$ cat src/rtl/freq_meter_pkg.sv
// Shared types and default constants for the gated frequency counter.
package freq_meter_pkg;

    typedef enum logic [1:0] {
        IDLE = 2'd0,
        GATE = 2'd1,
        DONE = 2'd2
    } state_t;

    localparam int DEFAULT_GATE_CYCLES = 50_000_000;
    localparam int DEFAULT_CNT_W       = 32;

endpackage

$ cat src/rtl/freq_meter_edge_sync.sv
// Two-flop synchronizer followed by a delay flop; edge_p is a one-cycle pulse per rising edge of d.
module edge_sync (
    input  logic clk,
    input  logic rst,
    input  logic d,
    output logic edge_p
);

    logic [1:0] sync_reg;
    logic       dly_reg;

    always_ff @(posedge clk) begin
        if (rst) begin
            sync_reg <= 2'b00;
            dly_reg  <= 1'b0;
        end else begin
            {dly_reg, sync_reg} <= {sync_reg, d};
        end
    end

    assign edge_p = sync_reg[1] & ~dly_reg;

endmodule

$ cat src/rtl/freq_meter.sv
// Gated frequency counter: counts rising edges of sig_in over GATE_CYCLES clocks.
// Define FREQ_METER_AUTO_EN to re-arm the window automatically after every result.
module freq_meter
    import freq_meter_pkg::*;
#(
    parameter int GATE_CYCLES = DEFAULT_GATE_CYCLES,
    parameter int CNT_W       = DEFAULT_CNT_W
) (
    input  logic             clk,
    input  logic             rst,
    input  logic             sig_in,
    input  logic             start,
    output logic             busy,
    output logic [CNT_W-1:0] count,
    output logic             valid,
    output logic             overflow
);

    localparam int                GATE_W    = $clog2(GATE_CYCLES);
    localparam logic [GATE_W-1:0] GATE_LAST = GATE_W'(GATE_CYCLES - 1);

    logic edge_p;

    edge_sync u_edge_sync (
        .clk    (clk),
        .rst    (rst),
        .d      (sig_in),
        .edge_p (edge_p)
    );

    state_t            state_reg,    state_next;
    logic [GATE_W-1:0] gate_cnt_reg, gate_cnt_next;
    logic [CNT_W-1:0]  edge_cnt_reg, edge_cnt_next;
    logic              ovf_reg,      ovf_next;
    logic [CNT_W-1:0]  count_reg,    count_next;
    logic              overflow_reg, overflow_next;
    logic              valid_reg,    valid_next;

    always_ff @(posedge clk) begin
        if (rst) begin
            state_reg    <= IDLE;
            gate_cnt_reg <= '0;
            edge_cnt_reg <= '0;
            ovf_reg      <= 1'b0;
            count_reg    <= '0;
            overflow_reg <= 1'b0;
            valid_reg    <= 1'b0;
        end else begin
            state_reg    <= state_next;
            gate_cnt_reg <= gate_cnt_next;
            edge_cnt_reg <= edge_cnt_next;
            ovf_reg      <= ovf_next;
            count_reg    <= count_next;
            overflow_reg <= overflow_next;
            valid_reg    <= valid_next;
        end
    end

    always_comb begin
        state_next    = state_reg;
        gate_cnt_next = gate_cnt_reg;
        edge_cnt_next = edge_cnt_reg;
        ovf_next      = ovf_reg;
        count_next    = count_reg;
        overflow_next = overflow_reg;
        valid_next    = 1'b0;

        case (state_reg)
            IDLE: begin
                if (start) begin
                    state_next    = GATE;
                    gate_cnt_next = '0;
                    edge_cnt_next = '0;
                    ovf_next      = 1'b0;
                end
            end
            GATE: begin
                gate_cnt_next = gate_cnt_reg + 1'b1;
                // Saturate rather than wrap so a too-fast input reads as full scale.
                if (edge_p) begin
                    if (edge_cnt_reg == {CNT_W{1'b1}}) begin
                        ovf_next = 1'b1;
                    end else begin
                        edge_cnt_next = edge_cnt_reg + 1'b1;
                    end
                end
                // The last gate cycle's edge is folded into the published result.
                if (gate_cnt_reg == GATE_LAST) begin
                    state_next    = DONE;
                    count_next    = edge_cnt_next;
                    overflow_next = ovf_next;
                    valid_next    = 1'b1;
                end
            end
            DONE: begin
`ifdef FREQ_METER_AUTO_EN
                state_next    = GATE;
                gate_cnt_next = '0;
                edge_cnt_next = '0;
                ovf_next      = 1'b0;
`else
                state_next    = IDLE;
`endif
            end
            default: begin
                state_next = IDLE;
            end
        endcase
    end

    assign busy     = (state_reg != IDLE);
    assign count    = count_reg;
    assign valid    = valid_reg;
    assign overflow = overflow_reg;

endmodule

$ cat config.mk
export PLATFORM = asap7
export DESIGN_NAME = freq_meter
export DESIGN_NICKNAME = d
export VERILOG_FILES = /design/src/rtl/freq_meter_pkg.sv /design/src/rtl/freq_meter_edge_sync.sv /design/src/rtl/freq_meter.sv
export SDC_FILE = /design/constraint.sdc
export NUM_CORES = 1
export LEC_CHECK = 0
export BUFFER_PORTS_ARGS = -buffer_cell BUFx3_ASAP7_75t_R
export CAP_MARGIN = 20
export CORE_MARGIN = 1
export CORE_UTILIZATION = 60
export CORNER = BC
export CTS_BUF_LIST = BUFx4_ASAP7_75t_R
export CTS_CLUSTER_DIAMETER = 20
export CTS_CLUSTER_SIZE = 10
export DETAILED_ROUTE_END_ITERATION = 8
export MAX_ROUTING_LAYER = M5
export PLACE_DENSITY = 0.92
export SETUP_SLACK_MARGIN = 20.0
export SLEW_MARGIN = 20
export SYNTH_ARGS = -nofsm -noshare
export SYNTH_HDL_FRONTEND = slang
export SYNTH_SLANG_ARGS = --single-unit
$ cat constraint.sdc
# times in ps, capacitances in fF
create_clock -name clk -period 590 [get_ports clk]
set_input_delay 59 -clock clk [delete_from_list [all_inputs] [get_ports clk]]
set_output_delay 59 -clock clk [all_outputs]
set_load 1 [all_outputs]
Yosys cells after proc, flatten, opt, wreduce, memory -nomap -nowiden
Cells that the tools add are included.
{ "word_totals": {"regBits": 98, "latch_bits": 0, "ramBits": 0, "rom_bits": 0, "inputBits": 4, "output_inout_bits": 35, "word_cells": 40, "n_memories": 0} }
{ "op_classes": {"n_addsub": 2, "multipliers": 0, "div": 0, "order_cmp": 0, "eq_ne": 5, "n_shift": 0, "muxes": 14, "bitwise_logic": 3, "n_reduce_logical": 7} }
{ "op_table": {"columns": ["cell", "count"], "rows": [
  ["2-to-1 mux 32 bit", 3],
  ["one-hot mux 32 bit (2 select lines)", 1],
  ["one-hot mux 26 bit (2 select lines)", 1],
  ["adder 32 x 1 -> 32 bit, second input constant", 1],
  ["equality test 32 bit, second input constant", 1],
  ["adder 26 x 1 -> 26 bit, second input constant", 1],
  ["equality test 26 bit, second input constant", 1],
  ["2-to-1 mux 26 bit", 1],
  ["AND reduction 2 bit", 3],
  ["2-to-1 mux 1 bit", 4],
  ["2-to-1 mux 2 bit", 2],
  ["inequality test 2 bit, second input constant", 2],
  ["one-hot mux 2 bit (2 select lines)", 1],
  ["nonzero test 2 bit", 2],
  ["equality test 2 x 1 -> 1 bit, second input constant", 1],
  ["logical NOT 2 bit", 1],
  ["inverter 1 bit", 2],
  ["one-hot mux 1 bit (2 select lines)", 1],
  ["OR reduction 2 bit", 1],
  ["bitwise AND 1 bit", 1]
]} }

Logic depth before layout (Yosys ltp)
Gate-level depths: netlist of the first run.
{ "depth": {"ltp_word": 4, "depth_mapped": 9, "depth_no_buf": 6} }

By module
From an unflattened synthesis of the first run, not the netlist that was laid out.
{ "unflattened": {"hier_cells": 662, "hier_area_um2": 81.575} }
{ "modules_own_cells": {"columns": ["mod", "n_inst", "cells_per_inst", "area_each_um2", "seq_area_each_um2"], "rows": [
  ["freq_meter", 1, 653, 80.132, 27.702],
  ["edge_sync", 1, 9, 1.443, 0.875]
]} }

Worst setup path after synthesis of the first run
OpenSTA, ideal clock, no wires.
{ "synth_timing": {"kind": "flip-flop to flip-flop", "startpoint": "register edge_cnt_reg[8]", "endpoint": "register count_reg[11], in the netlist count[11]", "setup_ps": 14.1, "arrival_time_ps": 233.2, "required_ps": 575.9, "setup_slack_ps": 342.7, "path_stages_with_launch": 8, "n_path_buf": 1, "period_less_slack_ps": 247.3, "path_cell_list": "DFFHQNx1 -> OR4x1 -> OR4x2 -> OR4x2 -> BUFx6f -> AND2x2 -> OR4x1 -> NAND3x1"} }
{ "synth_between": {"elab_chain_len": 3, "elab_cells_between_ends": 4, "classes_between": "add/sub (1); eq/ne (1); mux (2)"} }
{ "synth_lines": {"columns": ["item", "line", "source"], "rows": [
  ["start, declared", "freq_meter.sv:33", "logic [CNT_W-1:0] edge_cnt_reg, edge_cnt_next;"],
  ["start signal, assigned", "freq_meter.sv:51", "edge_cnt_reg <= edge_cnt_next;"],
  ["adder 32 x 1 -> 32 bit or equality test 32 bit (tied branches)", "freq_meter.sv:84, freq_meter.sv:81", null],
  ["2-to-1 mux 32 bit (*)", "freq_meter.sv:81", "if (edge_cnt_reg == {CNT_W{1'b1}}) begin"],
  ["2-to-1 mux 32 bit (*)", "freq_meter.sv:80", "if (edge_p) begin"],
  ["end signal, assigned", "freq_meter.sv:53", "count_reg <= count_next;"],
  ["end, declared", "freq_meter.sv:35", "logic [CNT_W-1:0] count_reg, count_next;"]
]} }
Mark *: on every way between the ends. The rest lies on a longest branch, timed or not.
A chain may end at the register's enable or synchronous reset.

==> impl_metrics.ini, run 1 <==
[finish]
regArea_sq_um = 28.6
layout_commonest_cell = DFFHQNx1
drive_gt1_share_pct = 23.1
nets = 641
multi_input_area_sq_um = 44.5
area_delta_synth_final_pct = 5.11
fillers = 634
final_cell_mix = DFFHQNx1, INVx1, OR4x1, BUFx3, NOR2x1
diodes = 0
stdcell_area_sq_um = 83.4

[die]
num_io_pins = 39
die_width_microns = 13.5
die_area_sq_um = 182
start_util_pct = 61.1
coreArea_sq_um = 130
die_h_microns = 13.5
rows = 42

[setup_path]
r2r_slack_ps = 253
worstPathMaxFanout = 50
worstPathArrival_ps = 397
crit_type = input pin to flop
start_kind = input pin
cp.required_ps = 636
critical_path.endpoint_type = flop

[clock_network]
cts_hold_buf = 0
clk_latency_ps = 50
clkSinkCount = 98
cts_tree = built
clk_pin_slew_worst_paths_ps = 22
root_buffer = BUFx4
cts_buffers = 9
cts_setup_buffers = 0
clockBufferDepth = 2
htree_levels = 3
post_cts_resized = 0

[detailed_routing]
vias = 5863
wl_microns = 1600
drt_iter0_drc = 182
drc = 0
drt_pass1_iterations = 4
drtAntennaViolNets = 0
wl_per_cell_microns = 2.20
via_per_inst = 8.08

[timing]
final.setup.worst_slack_ps = 239
period_needed_ps = 351
hold_viol_final = 0
timing.slew.headroom_pct = 38.4
rsz0062_at_grt = false
fin_crit_sh_pct = 59.5
drv_slew = 0
finClkSkew_ps = 3.80
fmax_mhz = 2850
setup_viol = 0
fin_tns_setup_ps = 0
worst_pin_slew_ps = 197

[synth]
yosys.area_share.simple_pct = 31.5
synth_fa_ha_area_share_pct = 0
synth_comb_area_leader = simple AND/OR/NAND/NOR gates
yosysUniqueCellTypes = 39
synth_seq_cells = 98
syn-instance-count = 624
yosysWarningCount = 1
yosysSeqAreaShare_pct = 36.0
synth_area_sq_um = 79.3
synth_xor_area_share_pct = 3.66
synth_compound_area_share_pct = 20.9
syn_nets = 628
avgSynthCellArea_sq_um = 0.127

[global_route]
grt_use_total_pct = 14.2
grt_pass1_wl_microns = 2560
grt_max_degree = 51
grt_pass1_vias = 5465
grt_overflow = 0

[place]
globalplace.congestion = 0.666
dp_hpwl_microns = 1140
port_buffers = 38
dp_slack_ps = 214
dpl_cell_area_sq_um = 82.0

[power_and_ir_drop]
p_leak_uw = 0.0504
irDropWorstVdd_v = 0.00194
p_per_area_nw_per_um2 = 4860

[status]
status = completed

[worst_hold_path]
hold_path_class = input pin to flop

[flow_run]
maxCapViolCount = 0
## stage by stage
stage	total power [uW]	hold WS, ps	util [%]	std cells
2_1_floorplan	286	32.8	-	624
3_3_place_gp	287	33.6	63.2	710
3_5_place_dp	288	33.6	63.2	710
4_1_cts	405	17.6	64.2	726
5_1_grt	413	16.2	64.2	726
6_report	405	19.2	64.2	726
## metal layers
layer,track usage [%],vias up,routed length [microns]
M5,3.51,0,48
M7,-,-,0
M4,2.25,49,155
M6,-,0,0
M3,24.3,402,854
M1,-,2243,-
M2,22.5,3169,539
## final cells by class
| cell class | instances | area share [%] |
|---|---|---|
| Clock buffer | 9 | 1.10 |
| Clock inverter | 7 | 0.542 |
| Inverter | 71 | 3.72 |
| Multi-Input combinational cell | 418 | 53.3 |
| Sequential cell | 98 | 34.3 |
| Tap cell | 84 | 2.94 |
| Timing Repair Buffer | 39 | 4.09 |
## where the power goes
group,internal (uW),total [uW],switching (uW)
combinational,7.52,27.2,19.7
sequential,249,250,1.13
clock,41.4,128,86.5
total,298,405,107
## synth_stat cells, drive strengths merged
cell,number,area [sq um]
AND5,4,0.467
OA33,1,0.146
OA211,6,0.700
NOR2,38,3.32
AO22,2,0.262
AO32,1,0.117
OA22,1,0.146
AND4,8,0.816
OAI22,27,3.94
AO33,4,0.583
NAND3,3,0.481
AO31,1,0.233
DFFHQN,98,28.6
XNOR2,14,2.26
NAND2,30,2.62
AOI211,5,0.875
AND2,14,1.22
OR5,10,1.17
OR2,23,2.04
OR4,46,4.75
OAI21,13,1.52
NOR3,8,1.28
AND3,36,3.15
INV,71,3.11
AOI21,17,1.98
AO221,8,1.17
OA21,17,1.74
BUF,37,3.18
OR3,41,3.69
AO21,36,3.15
XOR2,4,0.642
## critical path, stage by stage
cell and delay [ps]:
BUFx3 40, INVx1 109, NAND2x1 98, OR2x2 36
OAI22x1 10
## worst paths after layout
kind,from,end,depth (start not counted)
worst max-delay path,rst,count[3],5
worst min-delay path,sig_in,u_edge_sync.sync_reg[0],2
worst max register to register,state_reg[0],gate_cnt_reg[24],6
worst min register to register,u_edge_sync.sync_reg[0],u_edge_sync.sync_reg[1],1
## logic make-up (layout without fill, tap and decap cells)
logic type                count (synthesis)  after routing
and+or+nand+nor                         261            261
AOI/OAI and AO/OA                       139            139
buffers and inverters                   108            126
DFF                                      98             98
xor gates and xnor gates                 18             18
No activity file was read; power rests on OpenSTA's default activity.
==> inputs of run 2 (changes only) <==
ABC_AREA = 1   (was unset)
clock period = 330 ps   (was 590 ps; I/O delays follow)
==> impl_metrics.ini, run 2 <==
[timing]
timing.slew.headroom_pct = 47.3
fmax_mhz = 3570
finClkSkew_ps = 4.20
rsz0062_at_grt = false
worst_pin_slew_ps = 169
fin_tns_setup_ps = 0
fin_crit_sh_pct = 84.8
hold_viol_final = 0
whs_ps = 3.89
period_needed_ps = 280
drv_slew = 0
setup_viol = 0

[setup_path]
cp.required_ps = 371
worstPathArrival_ps = 321
start_kind = flop
crit_type = flop to flop
critical_path.endpoint_type = flop
timing.rr.start = gate_cnt_reg[0]
crit_start = gate_cnt_reg[0]
worstPathMaxFanout = 18

[die]
rows = 44
start_util_pct = 61.8
num_io_pins = 39
die_h_microns = 14.2
die_width_microns = 14.2
die_area_sq_um = 201
coreArea_sq_um = 144

[power_and_ir_drop]
irDropWorstVdd_v = 0.00219
p_leak_uw = 0.0584
p_per_area_nw_per_um2 = 7660

[synth]
syn-instance-count = 729
ys_top_cells_by_count = INVx1, DFFHQNx1, NAND2x1
yosysSeqAreaShare_pct = 32.2
yosysWarningCount = 1
synthArstFlopShare_pct = 0
syn_nets = 733
yosysUniqueCellTypes = 36
avgSynthCellArea_sq_um = 0.122
synth_area_leader_cell = DFFHQNx1
yosysTopAreaCellShare_pct = 32.2
synth_area_sq_um = 88.8
synth_seq_cells = 98
post-synth-top-count-cell = INVx1
synth_area_leaders = DFFHQNx1, NAND2x1, AOI21x1
synthFlopType = DFFHQNx1

[clock_network]
cts_buffers = 9
clk_latency_ps = 50
root_buffer = BUFx4
post_cts_resized = 0
htree_levels = 3
cts_hold_buf = 1
clockBufferDepth = 2
clkSinkCount = 98
clk_pin_slew_worst_paths_ps = 21
cts_tree = built
cts_setup_buffers = 0

[global_route]
grt_max_degree = 40
grt_use_total_pct = 13.6
grt_pass1_wl_microns = 2680
grt_pass1_vias = 5770
grt_overflow = 0

[place]
globalplace.congestion = 0.668
dp_hpwl_microns = 1210
port_buffers = 38

[flow_run]
maxCapViolCount = 0

[finish]
diodes = 0
final_cell_mix = INVx1, DFFHQNx1, NAND2x1, NOR2x1
nets = 762
drive_gt1_share_pct = 20.4
area_delta_synth_final_pct = 6.57
fillers = 704

[status]
status = completed

[detailed_routing]
drc = 0
drtAntennaViolNets = 0
vias = 6020
wl_microns = 1640
drt_iter0_drc = 103
via_per_inst = 7.09
drt_pass1_iterations = 4
wl_per_cell_microns = 1.93

[worst_hold_path]
hold_path_class = input pin to flop
hp-start = sig_in
-- run 2: cell types whose count changed after synthesis, moves of 23 or more --
| cell | delta |
|---|---|
| OAI22x1 | -25 |
| NAND2x1 | +59 |
| OR4x1 | -34 |
| NAND3x1 | +23 |
| OR3x1 | -34 |
| AOI21x1 | +48 |
| OAI21x1 | +52 |
| INVx1 | +29 |
| NOR2x1 | +46 |
-- run 2: logic make-up after synthesis --
kind of cell	after synthesis	share of synthesized area, %
AND/OR/NAND/NOR	314	35.9
AO/OA/AOI/OAI	181	23.3
buffers and inverters	131	7.70
flip-flops	98	32.2
XOR/XNOR	5	0.919
-- run 2: final timing paths --
path / end / slack [ps] / cells after the start
setup / recovery: count[10] / 50 / 9
setup reg to reg: count[10] / 50 / 9
hold / removal: u_edge_sync.sync_reg[0] / 4 / 3
hold reg to reg: u_edge_sync.sync_reg[1] / 34 / 1
-- run 2: cell type report --
cell class                      instances  area (sq um)  share of cell area (%)
Clock inverter                          4         0.277                   0.293
Tap cell                               88          2.57                    2.71
Clock buffer                           10          1.02                    1.08
Sequential cell                        98          28.6                    30.2
Timing Repair Buffer                   46          4.18                    4.42
Inverter                              103          4.62                    4.88
Multi-Input combinational cell        500          53.4                    56.4
-- run 2: per-layer routing --
layer	routed length [microns]	GRT usage [%]	vias to the layer above
M7	0	-	-
M6	0	-	0
M5	43	3.51	0
M4	147	2.09	39
M3	846	21.8	323
M2	598	23.0	3255
M1	-	-	2403
-- run 2: critical path, cell delays in order, from the launching register on --
cell and delay, ps:
DFFHQNx1 53, NOR2x2 17, AND3x1 19, NAND2x2 24
NOR2x2 18, NAND2x1 18, NOR3x2 38, INVx2 46
NOR2x1 21, NOR2x2 9
-- run 2: per-stage QoR --
stage	std cells	util (%)	power [uW]	setup WS, ps	area (sq um)
2_1_floorplan	729	-	510	102	88.8
3_3_place_gp	834	64.9	514	56.7	93.3
3_5_place_dp	834	64.9	515	51.9	93.3
4_1_cts	849	65.9	725	52.0	94.7
5_1_grt	849	65.9	739	38.9	94.7
6_report	849	65.9	725	50.2	94.7
-- run 2: power breakdown --
| part | internal, uW | total (uW) | switching, uW |
|---|---|---|---|
| sequential | 446 | 448 | 1.89 |
| clock | 78.1 | 227 | 149 |
| combinational | 12.4 | 49.8 | 37.4 |
| total | 536 | 725 | 188 |
==> inputs of run 3 (changes only) <==
CORE_UTILIZATION = 57   (was 60)
PLACE_DENSITY = 0.91   (was 0.92)
clock period = 240 ps   (was 330 ps; I/O delays follow)
==> impl_metrics.ini, run 3 (same netlist as run 2, synthesis figures left out) <==
[setup_path]
r2r_slack_ps = 21
critical_path.endpoint_type = flop
r2r_end = edge_cnt_reg[23]
crit_type = flop to flop
timing.rr.start = edge_cnt_reg[16]
cp.required_ps = 277
crit_start = edge_cnt_reg[16]
rr_worst_depth = 10
worstPathArrival_ps = 257
start_kind = flop
worstPathMaxFanout = 8

[finish]
final_cell_mix = BUFx3, INVx1, DFFHQNx1, NAND2x1, NOR2x1
drive_gt1_share_pct = 29.2
stdcell_count = 920
multi_input_area_sq_um = 54.0
diodes = 0
nets = 829
area_delta_synth_final_pct = 15.0
fillers = 677
regArea_sq_um = 28.7
postLayoutCoreUtil_pct = 67.7
layout_commonest_cell = BUFx3
stdcell_area_sq_um = 102

[detailed_routing]
vias = 6422
via_per_inst = 6.98
drc = 0
drt_iter0_drc = 55
drtAntennaViolNets = 0
wl_per_cell_microns = 1.98
drt_pass1_iterations = 4
wl_microns = 1820

[clock_network]
clkSinkCount = 98
cts_buffers = 9
htree_levels = 3
clk_pin_slew_worst_paths_ps = 22
clockBufferDepth = 2
root_buffer = BUFx4
cts_tree = built
clk_latency_ps = 51

[timing]
setup_viol = 0
fin_crit_sh_pct = 91.3
drv_slew = 0
rsz0062_at_grt = true
finClkSkew_ps = 5.02
fmax_mhz = 4560
fin_tns_setup_ps = 0
timing.slew.headroom_pct = 63.9
period_needed_ps = 219
hold_viol_final = 0
worst_pin_slew_ps = 116

[global_route]
grt_overflow = 0
grt_pass1_wl_microns = 2780
grt_max_degree = 35
grt_use_total_pct = 13.2
grt_pass1_vias = 6070

[place]
dp_hpwl_microns = 1260
dp.cells = 859
globalplace.congestion = 0.674
port_buffers = 38
dpl_cell_area_sq_um = 95.8

[power_and_ir_drop]
irDropWorstVdd_v = 0.00386
p_per_area_nw_per_um2 = 10000
total_power_uw = 1020
p_leak_uw = 0.0696

[die]
die_area_sq_um = 210
die_h_microns = 14.5
start_util_pct = 58.9
die_width_microns = 14.5
num_io_pins = 39
rows = 45
coreArea_sq_um = 151

[flow_run]
maxCapViolCount = 0

[worst_hold_path]
hold_path_depth = 4
min_to = u_edge_sync.sync_reg[0]
hold_path_class = input pin to flop
hp-start = sig_in

[status]
status = completed
## run 3: cell count changes in the layout (fill, tap and decap cells not counted), moves of 2 or more
cell      delta
NAND2x1      -4
BUFx12f      +2
BUFx3       +57
BUFx6f       +6
DFFHQNx1     -9
INVx3        +2
NOR2x2       +3
INVx2        -2
DFFHQNx2     +9
NOR2x1       -3
INVx4        +2
NAND2x2      +4
## run 3: worst max-delay path, cell delays in order, from the launching register on
cell and delay (ps):
DFFHQNx1 50, NOR2x2 16, NAND2x2 16, NOR2x2 16
NAND2x2 20, OAI21x1 12, BUFx6f 19, NOR2x1 9
XOR2x2 27, NAND2x1 8, AOI21x1 10
## run 3: cell type report
type                    count  share of cell area, %
repair buffers            113                   10.5
well taps                  90                   2.57
clock inverters             6                  0.428
clock buffers              10                  0.999
multi-input cells         500                   52.8
flip-flops and latches     98                   28.1
inverters                 103                   4.57
## run 3: per-layer routing
metal / routed length (microns) / global-route usage (%) / up-vias
M2: 628 / 21.9 / 3467
M6: 0 / - / 0
M5: 28 / 1.98 / 0
M3: 993 / 22.3 / 375
M1: - / - / 2538
M4: 167 / 2.53 / 42
M7: 0 / - / -
## run 3: worst max path at each step
stage          slack (ps)               end
2_1_floorplan          16  gate_cnt_reg[22]
3_3_place_gp            9         count[23]
3_5_place_dp            6         count[23]
4_1_cts                20  edge_cnt_reg[23]
5_1_grt                16  edge_cnt_reg[15]
6_report               21  edge_cnt_reg[23]
## run 3: timing repair
item                                    4_1_cts  5_1_grt
endpoints found under the setup margin       40       47
setup buffers                                14       29
endpoints found under the hold margin         1        0
hold buffers                                  2        0
resized for setup                             5       17
pin swaps                                     3       18
## run 3: stage by stage
stage | setup slack (ps) | hold slack [ps]
CTS | 20.2 | 5.11
global route | 16.1 | 3.08
global placement | 9.04 | 33.1
detailed placement | 5.58 | 33.4
finish | 20.9 | 6.09
floorplan | 15.6 | 26.2
## run 3: power breakdown
part | switching [uW] | total (uW) | internal, uW
combinational | 54.1 | 76.7 | 22.6
sequential | 2.02 | 615 | 613
clock | 217 | 330 | 112
total | 274 | 1020 | 748
